[src/rtl/counter_pkg.sv]
// counter_pkg: shared mode encodings and one-shot FSM state type
`timescale 1ns/1ps
package counter_pkg;
  localparam logic [1:0] MODE_WRAP    = 2'b00;
  localparam logic [1:0] MODE_SAT     = 2'b01;
  localparam logic [1:0] MODE_ONESHOT = 2'b10;
  localparam logic [1:0] MODE_RSVD    = 2'b11;
  typedef enum logic {ST_RUN, ST_DONE} state_t;
endpackage

[src/rtl/counter_next.sv]
// counter_next: next-count arithmetic with terminal and wrap detection
//   i_count/i_up/i_mode -> o_next (value after a count step), o_tc (at terminal), o_wrap (step wraps)
`timescale 1ns/1ps
module counter_next
  import counter_pkg::*;
#(
  parameter int               WIDTH   = 8,
  parameter logic [WIDTH-1:0] MOD_MAX = '1
) (
  input  logic [WIDTH-1:0] i_count,
  input  logic             i_up,
  input  logic [1:0]       i_mode,
  output logic [WIDTH-1:0] o_next,
  output logic             o_tc,
  output logic             o_wrap
);
  logic w_wrap_mode;
  assign w_wrap_mode = (i_mode == MODE_WRAP) || (i_mode == MODE_RSVD);
  // Terminal check gates the +1/-1 so MOD_MAX+1 and 0-1 are never selected
  always_comb begin
    o_tc   = i_up ? (i_count == MOD_MAX) : (i_count == {WIDTH{1'b0}});
    o_wrap = o_tc && w_wrap_mode;
    o_next = !o_tc ? (i_up ? i_count + 1'b1 : i_count - 1'b1)
           : w_wrap_mode ? (i_up ? {WIDTH{1'b0}} : MOD_MAX)
           : i_count;
  end
endmodule

[src/rtl/multimode_counter.sv]
// multimode_counter: modulo up/down counter with clamped load and wrap/saturate/one-shot modes
//   i_clk, i_reset_n (async, active-low), i_clear (sync), i_ld_enable_n + i_load (clamped load),
//   i_cnt_enable_n, i_up, i_mode -> o_count, o_tc (comb terminal), o_wrap (1-cycle pulse), o_done
`timescale 1ns/1ps
module multimode_counter
  import counter_pkg::*;
#(
  parameter int               WIDTH   = 8,
  parameter logic [WIDTH-1:0] MOD_MAX = '1
) (
  input  logic             i_clk,
  input  logic             i_reset_n,
  input  logic             i_cnt_enable_n,
  input  logic             i_ld_enable_n,
  input  logic [WIDTH-1:0] i_load,
  input  logic             i_clear,
  input  logic             i_up,
  input  logic [1:0]       i_mode,
  output logic [WIDTH-1:0] o_count,
  output logic             o_tc,
  output logic             o_wrap,
  output logic             o_done
);
  logic [WIDTH-1:0] r_count;
  logic             r_wrap;
  logic             r_done;
  state_t           r_state;
  logic [WIDTH-1:0] w_next;
  logic [WIDTH-1:0] w_load;
  logic             w_tc;
  logic             w_wrap;

  counter_next #(.WIDTH(WIDTH), .MOD_MAX(MOD_MAX)) u_next (
    .i_count (r_count),
    .i_up    (i_up),
    .i_mode  (i_mode),
    .o_next  (w_next),
    .o_tc    (w_tc),
    .o_wrap  (w_wrap)
  );

  assign w_load  = (i_load > MOD_MAX) ? MOD_MAX : i_load;
  assign o_count = r_count;
  assign o_tc    = w_tc;
  assign o_wrap  = r_wrap;
  assign o_done  = r_done;

  // Leaving ST_DONE on a mode change only rearms the FSM; the count step waits for the next edge
  always_ff @(posedge i_clk or negedge i_reset_n) begin
    if (!i_reset_n) begin
      r_count <= '0;
      r_wrap  <= 1'b0;
      r_done  <= 1'b0;
      r_state <= ST_RUN;
    end else if (i_clear) begin
      r_count <= '0;
      r_wrap  <= 1'b0;
      r_done  <= 1'b0;
      r_state <= ST_RUN;
    end else if (!i_ld_enable_n) begin
      r_count <= w_load;
      r_wrap  <= 1'b0;
      r_done  <= 1'b0;
      r_state <= ST_RUN;
    end else begin
      r_wrap <= 1'b0;
      case (r_state)
        ST_DONE: begin
          if (i_mode != MODE_ONESHOT) begin
            r_state <= ST_RUN;
            r_done  <= 1'b0;
          end
        end
        default: begin
          if (!i_cnt_enable_n) begin
            r_count <= w_next;
            r_wrap  <= w_wrap;
            if (w_tc && i_mode == MODE_ONESHOT) begin
              r_state <= ST_DONE;
              r_done  <= 1'b1;
            end
          end
        end
      endcase
    end
  end
endmodule

[config.mk]
export PLATFORM = ihp-sg13g2
export DESIGN_NAME = multimode_counter
export DESIGN_NICKNAME = d
export VERILOG_FILES = /design/src/rtl/counter_pkg.sv /design/src/rtl/counter_next.sv /design/src/rtl/multimode_counter.sv
export SDC_FILE = /design/constraint.sdc
export NUM_CORES = 1
export LEC_CHECK = 0
export BUFFER_PORTS_ARGS = -buffer_cell sg13g2_buf_2
export CORE_MARGIN = 22
export CORE_UTILIZATION = 25
export CTS_CLUSTER_SIZE = 7
export DETAILED_ROUTE_END_ITERATION = 8
export PLACE_DENSITY = 0.48
export SLEW_MARGIN = 20
export SYNTH_ARGS = -nofsm -noshare
export SYNTH_HDL_FRONTEND = slang
export SYNTH_SLANG_ARGS = --single-unit
[constraint.sdc]
create_clock -name i_clk -period 1.9 [get_ports i_clk]
set_clock_uncertainty 0.1 [all_clocks]
set_input_delay 0.285 -clock i_clk [delete_from_list [all_inputs] [get_ports i_clk]]
set_output_delay 0.285 -clock i_clk [all_outputs]
set_load 0.02 [all_outputs]
==> results of run 1 <==
==> placed cells by master, fill, tap and decap left out, drive strengths merged, types with 3 or more instances in the layout <==
| master | count |
|---|---|
| nor2 | 5 |
| nand2b | 3 |
| nor3 | 8 |
| nor4 | 8 |
| inv | 8 |
| o21ai | 11 |
| nand2 | 5 |
| dfrbpq | 11 |
| xnor2 | 6 |
| and4 | 4 |
| a21oi | 10 |
| buf | 34 |
==> per-layer routing <==
metal | global-route usage, % | vias up
Metal5 | 0 | -
Metal1 | - | 422
Metal4 | 0 | 0
Metal2 | 7.35 | 325
Metal3 | 5.20 | 8
==> Yosys cell counts <==
master	count	area, sq um
a21oi_1	10	90.7
a221oi_1	1	14.5
a22oi_1	2	21.7
and2_1	2	18.1
and3_1	1	12.7
and4_1	2	29.0
and4_2	2	32.7
buf_1	1	7.26
buf_2	1	9.07
dfrbpq_1	11	539
inv_1	7	38.1
mux2_2	2	39.9
nand2_1	5	36.3
nand2b_1	3	27.2
nand3_1	2	18.1
nand4_1	2	21.8
nor2_1	5	36.3
nor3_1	5	45.4
nor3_2	3	49.0
nor4_1	6	65.3
nor4_2	2	43.5
o21ai_1	11	99.8
xnor2_1	6	87.1
xor2_1	2	29.0
==> through the flow <==
step | setup slack (ns) | hold slack, ns
after floorplan | 0.625 | 0.176
after global routing | 0.276 | 0.181
after CTS | 0.369 | 0.173
final | 0.371 | 0.173
after global placement | 0.443 | 0.199
after detailed placement | 0.425 | 0.201
==> sequential cells by signal (all words and copies together) (netlist names) <==
name	cells
o_count	8
o_done	1
o_wrap	1
r_state	1
==> area by class of cell <==
class | instances | area share, %
repair buffers | 31 | 15.9
flip-flops and latches | 11 | 31.4
clock inverters | 1 | 0.317
inverters | 7 | 2.22
multi-input cells | 74 | 47.7
clock buffers | 3 | 2.54
==> cells by family (layout without fill, tap and decap cells) <==
family                    after synthesis  count (layout)  share of synthesized area [%]
AOI/OAI and AO/OA                      24              24                           16.1
and+or+nand+nor                        40              40                           30.8
xor gates and xnor gates                8               8                           8.23
buffers and inverters                   9              42                           3.86
DFF                                    11              11                           38.2
muxes                                   2               2                           2.83
==> report_power, final <==
group / internal (W) / switching (W) / total (W)
Clock: 0.0000596 / 0.0000488 / 0.000109
Sequential: 0.000328 / 0.0000142 / 0.000342
Combinational: 0.0000415 / 0.0000518 / 0.0000933
Total: 0.000429 / 0.000115 / 0.000544
==> worst max-delay path by stage <==
stage               slack [ns]                      to
global route              0.28                    o_tc
floorplan                 0.63  o_count[4]$_DFFE_PN0P_
CTS                       0.37                    o_tc
detailed placement        0.42                    o_tc
global placement          0.44                    o_tc
finish                    0.37                    o_tc
==> critical path, cell delays in order (launching register included) <==
cell and delay, ns:
dfrbpq_1 0.27, nand4_1 0.24, nor3_1 0.19, mux2_2 0.17, buf_2 0.11
==> results_dict.tcl, run 1 <==
set metrics [dict create \
    core_sq_mm 0.00538 \
    routed.top_layer "Metal4" \
    drv_slew 0 \
    end_kind "primary output" \
    cts.clk_slew.worst_paths_ns 0.04 \
    grt_max_degree 9 \
    antenna_cells 0 \
    fanout_violations 0 \
    stdcell_area_sq_mm 0.00172 \
    design.die.area_sq_mm 0.0142 \
    p_leak_nw 232 \
    grt_pass1_wl_mm 4.79 \
    cp.required_ns 1.51 \
    die_x_um 119 \
    multi_input_area_sq_um 818 \
    gr-total-overflow 0 \
    die_h_um 119 \
    hold_viol_final 0 \
    clock_sink_count 11 \
    postCtsHoldBufs 0 \
    fin_crit_sh_pct 80.5 \
    syn-num-nets 110 \
    antenna_found_initial 0 \
    wl_metal2_mm 1.66 \
    dr_total_vias 755 \
    fin_cells 127 \
    cts_resized 0 \
    slew_headroom_pct 89.2 \
    cts_buffers 3 \
    dp_cells 123 \
    gp_congestion 0.513 \
    htree_levels 1 \
    critPathMaxFanout 8 \
    drive_gt1_share_pct 29.9 \
    ys_ff_latch 11 \
    r2r-end "o_count[4]$_DFFE_PN0P_" \
    fin_crit_ns 1.53 \
    seq_area_sq_um 539 \
    post-route-util_pct 31.9 \
    min_path_cells 2 \
    drc_errors 0 \
    worst_slew_pin_slew_ns 0.270 \
    start_util_pct 26.2 \
    rsz0062_at_grt "false" \
    first_global_vias 766 \
    setup_tns_ns 0 \
    postCtsSetupBuffers 0 \
    port-buffer-count 26 \
    cts-root-buf "buf_4" \
    hold_class "in2reg" \
    powerDensity_mw_per_mm2 317 \
    outcome "complete, no violations" \
    ir_drop_mv 1.50 \
    finalSetupViolCount 0 \
    area_delta_synth_final_pct 21.6 \
    cts_tree "built" \
    max_cap_violations 0 \
    arrival_ns 1.14 \
    dp_hpwl_mm 2.73 \
    io_pins 27 \
    crit_type "reg2out" \
    yosysWarningCount 1 \
    worst-r2r-setup-slack_ns 0.53 \
    cp-start-kind "flip-flop" \
    max_freq_mhz 654 \
    synthCells 94 \
    drt-pass1-iter-count 4 \
    clockBufferDepth 2 \
    rr_startpoint "o_count[0]$_DFFE_PN0P_" \
    min_to "r_state$_DFF_PN0_" \
    synth_cell_types 24 \
    crit_start "o_count[0]$_DFFE_PN0P_" \
    wl_metal3_mm 1.43 \
    power_w 0.000544 \
    drt_iter0_markers 29 \
    num-fill-cells 381 \
    vias_per_cell 5.94 \
    wl_metal4_um 39 \
    finalNetCount 144 \
    rows 19 \
    place_area_sq_mm 0.00167 \
    clk_latency_ns 0.17 \
    final_antenna_net_count 0 \
    avgSynthCellArea_sq_um 15.0 \
    hold_start "i_mode[0]" \
    syn-cell-area_sq_mm 0.00141 \
    ff2ff_path_depth 5 \
    groute.usage.overall_pct 3.07 \
    wl_mm 3.14 \
    wl_per_cell_um 24.7 \
    yosysSeqAreaShare_pct 38.2 \
    nWellTaps 0 \
]
Power figures use the tool's default switching activity.
==> run 2, diff against run 1 <==
--- a/config.mk
+++ b/config.mk
@@ -5,12 +5,13 @@
 export SDC_FILE = /design/constraint.sdc
 export NUM_CORES = 1
 export LEC_CHECK = 0
+export ABC_AREA = 1
 export BUFFER_PORTS_ARGS = -buffer_cell sg13g2_buf_2
 export CORE_MARGIN = 22
 export CORE_UTILIZATION = 25
 export CTS_CLUSTER_SIZE = 7
 export DETAILED_ROUTE_END_ITERATION = 8
-export PLACE_DENSITY = 0.48
+export PLACE_DENSITY = 0.49
 export SLEW_MARGIN = 20
 export SYNTH_ARGS = -nofsm -noshare
 export SYNTH_HDL_FRONTEND = slang
==> constraint.sdc (replaced) <==
create_clock -name i_clk -period 1.3 [get_ports i_clk]
set_clock_uncertainty 0.1 [all_clocks]
set_input_delay 0.195 -clock i_clk [delete_from_list [all_inputs] [get_ports i_clk]]
set_output_delay 0.195 -clock i_clk [all_outputs]
set_load 0.02 [all_outputs]
==> run 2 against run 1 <==
Power up 78%. Clock power is 42% higher. Critical endpoint unchanged. Sequential share of layout area is 5.6 points lower.
==> results_dict.tcl, run 2 <==
set metrics [dict create \
    outcome "complete, no violations" \
    drv_slew 0 \
    final_antenna_net_count 0 \
    finalSetupViolCount 0 \
    drt_iter0_markers 27 \
    max_cap_violations 0 \
    hold_class "in2reg" \
    fin_crit_ns 1.29 \
    cts_tree "built" \
    mostFrequentLayoutCell "buf_2" \
    wl_mm 3.85 \
    crit_path_max_incr_delay_ns 0.21 \
    area_delta_synth_final_pct 31.1 \
    yosysWarningCount 1 \
    fin_crit_sh_pct 99.5 \
    worst_slew_pin_slew_ns 0.178 \
    crit_slowest_cell "dfrbpq_2" \
    avgSynthCellArea_sq_um 13.0 \
    slew_headroom_pct 92.9 \
    clk_latency_ns 0.17 \
    layout_common_cells "buf_2 (28), nand2_1 (26), buf_1 (23)" \
    design.die.area_sq_mm 0.0155 \
    wl_metal4_um 31 \
    largest_register_ffs 8 \
    yosys.area.top_type "dfrbpq_1" \
    worstSetupPathDepth 7 \
    antenna_found_initial 0 \
    rsz0062_at_grt "true" \
    cts.clk_slew.worst_paths_ns 0.04 \
    hold_viol_final 0 \
    rows 21 \
    wl_per_cell_um 21.3 \
    multi_input_area_sq_um 967 \
    wl_metal2_mm 2.14 \
    stdcell_area_sq_mm 0.00213 \
    drc_errors 0 \
    gr-total-overflow 0 \
    cp.required_ns 1.00 \
    clockBufferDepth 2 \
    end_kind "primary output" \
    core_sq_mm 0.00636 \
    crit_type "reg2out" \
    synthTopCellsByCount "nand2_1 (26), o21ai_1 (12), dfrbpq_1 (11), inv_1 (11), nand3_1 (11)" \
    p_leak_nw 271 \
    die_x_um 125 \
    dr_total_vias 950 \
    seq_area_sq_um 548 \
    vias_per_cell 5.25 \
    nWellTaps 0 \
    htree_levels 1 \
    fanout_violations 0 \
    synth_cell_types 23 \
    cp.buffers_inverters 2 \
    syn-cell-area_sq_mm 0.00162 \
    cp-start-kind "flip-flop" \
    num-fill-cells 450 \
    gp_congestion 0.503 \
    io_pins 27 \
    min_path_cells 3 \
    fin_ws_ns 0.00679 \
    dp_hpwl_mm 3.29 \
    grt_max_degree 9 \
    powerDensity_mw_per_mm2 455 \
    clock_sink_count 11 \
    hold_ws_ns 0.131 \
    ir_drop_mv 2.72 \
    syn-num-nets 141 \
    die_h_um 125 \
    critPathMaxFanout 4 \
    start_util_pct 25.5 \
    path_cells "nor2_2 -> nand2_2 -> nor3_2 -> nand2_1 -> o21ai_1 -> buf_2 -> buf_8" \
    ff2ff_path_depth 9 \
    place_ws_ns -0.0374 \
    drt-pass1-iter-count 4 \
    drive_gt1_share_pct 30.4 \
    groute.usage.overall_pct 3.40 \
    arrival_ns 1.00 \
    max_freq_mhz 773 \
    ys_top_cells_by_area "dfrbpq_1 (33%), nand2_1 (12%), o21ai_1 (6.7%)" \
    crit_family "simple AND/OR/NAND/NOR gates" \
    port-buffer-count 26 \
    place_area_sq_mm 0.00195 \
    synthFlopType "dfrbpq_1" \
    synthCells 125 \
    cts_buffers 3 \
    cts-root-buf "buf_4" \
    yosysSeqAreaShare_pct 33.2 \
    first_global_vias 970 \
    ys_ff_latch 11 \
    finalNetCount 198 \
    postCtsHoldBufs 0 \
    wl_metal3_mm 1.68 \
    grt_pass1_wl_mm 5.95 \
    antenna_cells 0 \
    synth_top_area_share_pct 33.2 \
    synth.most_common_cell "nand2_1" \
]
run 2: changes by cell type in the layout (fill, tap and decap cells not counted), sizes merged, moves of 4 or more:
cell   change
a21oi      -6
nand3      +9
inv        +5
and4       -4
nor3       -5
nor2       +8
nor4       -8
buf       +23
nand2     +28
a21o       +4
run 2: worst paths after layout:
| check | start | endpoint | slack (ns) |
|---|---|---|---|
| setup / recovery | o_count[4]$_DFFE_PN0P_ | o_tc | 0.007 |
| hold / removal | i_mode[1] | r_state$_DFF_PN0_ | 0.13 |
| setup reg to reg | o_count[4]$_DFFE_PN0P_ | o_done$_DFFE_PN0P_ | 0.02 |
| hold reg to reg | o_done$_DFFE_PN0P_ | o_done$_DFFE_PN0P_ | 0.20 |
| max in group asynchronous | i_reset_n | o_done$_DFFE_PN0P_ | 0.71 |
| min in group asynchronous | i_reset_n | o_count[0]$_DFFE_PN0P_ | 0.14 |
run 2: cell families (layout without fill, tap and decap cells):
group | after synthesis | in the layout | synth area share, %
buffers and inverters | 14 | 70 | 7.60
DFF | 11 | 11 | 33.2
AOI/OAI and AO/OA | 22 | 22 | 13.4
xor gates and xnor gates | 9 | 9 | 8.05
and+or+nand+nor | 69 | 69 | 37.8
run 2: worst register-to-register path, stage by stage (launching register included):
cell,delay [ns]
dfrbpq_2,0.21
nor2_2,0.08
nand2_2,0.06
nor3_2,0.11
nand2_1,0.08
o21ai_1,0.08
buf_2,0.14
buf_2,0.08
nand4_1,0.12
a21oi_1,0.10
run 2: timing repair:
item,CTS,global route
setup endpoints to repair,1,7
resized for setup,2,7
setup buffers,3,8
pin swaps,0,8
run 2: power breakdown:
| group | switching, W | internal (W) |
|---|---|---|
| logic | 0.000158 | 0.000131 |
| clock network | 0.0000677 | 0.0000870 |
| registers | 0.0000265 | 0.000498 |
| total | 0.000252 | 0.000716 |
run 2: cell type report:
class / count / share of cell area [%]
flip-flops and latches: 11 / 25.7
clock buffers: 3 / 2.05
clock inverters: 1 / 0.256
inverters: 12 / 3.41
repair buffers: 54 / 23.1
multi-input cells: 100 / 45.4
run 2: per-layer routing:
metal / vias up / track usage, % / part of all wire, %
Metal4: 0 / 0 / 0.81
Metal5: - / 0 / 0
Metal2: 410 / 8.27 / 55
Metal3: 4 / 5.66 / 44
Metal1: 536 / - / -
run 2: stage by stage:
step | setup TNS, ns | utilization, % | power [W] | cells
final | 0 | 33.4 | 0.000968 | 181
after global routing | -0.293 | 33.4 | 0.00102 | 181
after CTS | 0 | 31.9 | 0.000956 | 173
after detailed placement | -0.0667 | 30.7 | 0.000796 | 166
after global placement | -0.0608 | 30.7 | 0.000795 | 166
after floorplan | -0.0200 | - | 0.000694 | 125
==> run 3, diff against run 2 <==
==> constraint.sdc (replaced) <==
create_clock -name i_clk -period 1.3 [get_ports i_clk]
set_clock_uncertainty 0.1 [all_clocks]
set_input_delay 0.39 -clock i_clk [delete_from_list [all_inputs] [get_ports i_clk]]
set_output_delay 0.39 -clock i_clk [all_outputs]
set_load 0.02 [all_outputs]
==> run 3 against run 2 <==
The run now ends with negative setup slack unresolved. Hold slack improved by 0.087 ns. Core utilization is 2.7 points higher. Power increased by 3.7%. First-iteration DRC count rose by 140%. Clock power is essentially flat. Critical endpoint unchanged. Largest cell class unchanged.
==> results_dict.tcl, run 3 (synthesized netlist as in run 2, its figures left out) <==
set metrics [dict create \
    outcome "complete, but fails checks" \
    violations "negative setup slack" \
    powerDensity_mw_per_mm2 437 \
    drv_slew 0 \
    io_pins 27 \
    power.switching_w 0.000267 \
    wl_per_cell_um 21.8 \
    seqPwrFrac_pct 51.2 \
    cts_tree "built" \
    fin_crit_ns 1.40 \
    die_x_um 125 \
    power_w 0.00100 \
    cts_buffers 3 \
    mostFrequentLayoutCell "buf_2" \
    vias_per_cell 5.27 \
    core_sq_mm 0.00636 \
    clock_sink_count 11 \
    post-route-util_pct 36.1 \
    wl_mm 4.22 \
    hold_viol_final 0 \
    grt_pass1_wl_mm 6.49 \
    fin_ws_ns -0.101 \
    drive_gt1_share_pct 34.7 \
    layout_common_cells "buf_2 (33), buf_1 (27), nand2_1 (19)" \
    critPathMaxFanout 3 \
    rsz0062_at_grt "true" \
    hold_class "reg2reg" \
    antenna_found_initial 0 \
    worst_slew_pin_slew_ns 0.169 \
    gp_congestion 0.491 \
    cp.required_ns 0.81 \
    p_leak_nw 260 \
    drt-pass1-iter-count 4 \
    nWellTaps 0 \
    drt_iter0_markers 64 \
    antenna_cells 0 \
    fanout_violations 0 \
    final_antenna_net_count 0 \
    drc_errors 0 \
    slew_headroom_pct 93.3 \
    max_cap_violations 0 \
    cts-root-buf "buf_4" \
    clk_latency_ns 0.17 \
    fin_crit_sh_pct 108 \
    dp_cells 181 \
    dr_total_vias 1018 \
    dp_hpwl_mm 3.50 \
    ir_drop_mv 3.64 \
    finalSetupViolCount 9 \
    die_h_um 125 \
    power_switching_share_pct 26.6 \
    gr-total-overflow 0 \
    pwr-share-clk_pct 15.4 \
    first_global_vias 1070 \
    fin_cells 193 \
    area_delta_synth_final_pct 41.6 \
    grt_max_degree 9 \
    groute.usage.overall_pct 3.75 \
    arrival_ns 0.91 \
    clockBufferDepth 2 \
    port-buffer-count 26 \
    cp-start-kind "input port" \
    end_kind "primary output" \
    cts.clk_slew.worst_paths_ns 0.04 \
    crit_type "in2out" \
    finalNetCount 210 \
    place_ws_ns -0.212 \
    start_util_pct 25.5 \
    p_int_w 0.000737 \
    largest_register_ffs 8 \
    design.die.area_sq_mm 0.0155 \
    max_freq_mhz 714 \
    htree_levels 1 \
    rows 21 \
    power_frac_comb_pct 33.4 \
]
## run 3: cell types whose count changed in the layout (fill, tap and decap cells not counted), moves of 2 or more
| cell | previous run | this run |
|---|---|---|
| dfrbpq_1 | 6 | 9 |
| dfrbpq_2 | 5 | 2 |
| buf_1 | 23 | 27 |
| nand2_2 | 7 | 14 |
| buf_2 | 28 | 33 |
| buf_4 | 3 | 5 |
| nand2_1 | 26 | 19 |
## run 3: final timing paths
| kind | start | end | slack (ns) | cells after the start |
|---|---|---|---|---|
| setup / recovery | i_up | o_tc | -0.10 | 7 |
| hold / removal | o_done$_DFFE_PN0P_ | o_done$_DFFE_PN0P_ | 0.22 | 2 |
| setup reg to reg | o_count[1]$_DFFE_PN0P_ | o_count[7]$_DFFE_PN0P_ | -0.04 | 15 |
| hold reg to reg | o_done$_DFFE_PN0P_ | o_done$_DFFE_PN0P_ | 0.22 | 2 |
| max in group asynchronous | i_reset_n | o_count[3]$_DFFE_PN0P_ | 0.55 | 2 |
| min in group asynchronous | i_reset_n | o_count[4]$_DFFE_PN0P_ | 0.37 | 1 |
## run 3: metrics by stage
| stage | area (sq um) | hold slack [ns] | setup TNS [ns] |
|---|---|---|---|
| global placement | 2090 | 0.197 | -1.47 |
| detailed placement | 2090 | 0.205 | -1.68 |
| global route | 2300 | 0.236 | -1.47 |
| CTS | 2250 | 0.216 | -0.215 |
| finish | 2300 | 0.218 | -0.360 |
| floorplan | 1620 | 0.194 | -1.02 |
## run 3: worst max-delay path, cell delays in order
cell and delay [ns]:
buf_16 0.05, nand2_2 0.04, inv_2 0.03, nand4_1 0.10, o21ai_1 0.11, buf_2 0.11
buf_8 0.08
## run 3: routing by layer
layer	global-route usage, %	vias up	wire (um)
Metal4	0	0	47
Metal1	-	558	-
Metal5	0	-	0
Metal3	6.00	12	1850
Metal2	9.39	448	2320
## run 3: cell type report
type / instances / area [sq um]
clock inverters: 1 / 5.44
fillers: 457 / 4060
inverters: 12 / 72.6
multi-input cells: 100 / 994
clock buffers: 3 / 43.5
flip-flops and latches: 11 / 543
repair buffers: 66 / 640
## run 3: power groups by stage
stage	sequential [W]	combinational [W]	clock (W)
floorplan	0.000540	0.000150	0
global placement	0.000517	0.000304	0
detailed placement	0.000517	0.000306	0
CTS	0.000514	0.000326	0.000160
global route	0.000516	0.000371	0.000171
finish	0.000514	0.000335	0.000155
## run 3: what timing repair did
action / CTS / global route
endpoints found under the hold margin: 0 / 0
gates cloned: 0 / 0
endpoints found under the setup margin: 2 / 11
hold buffers: 0 / 0
pin swaps: 2 / 7
setup buffers: 5 / 4
resized for setup: 11 / 8
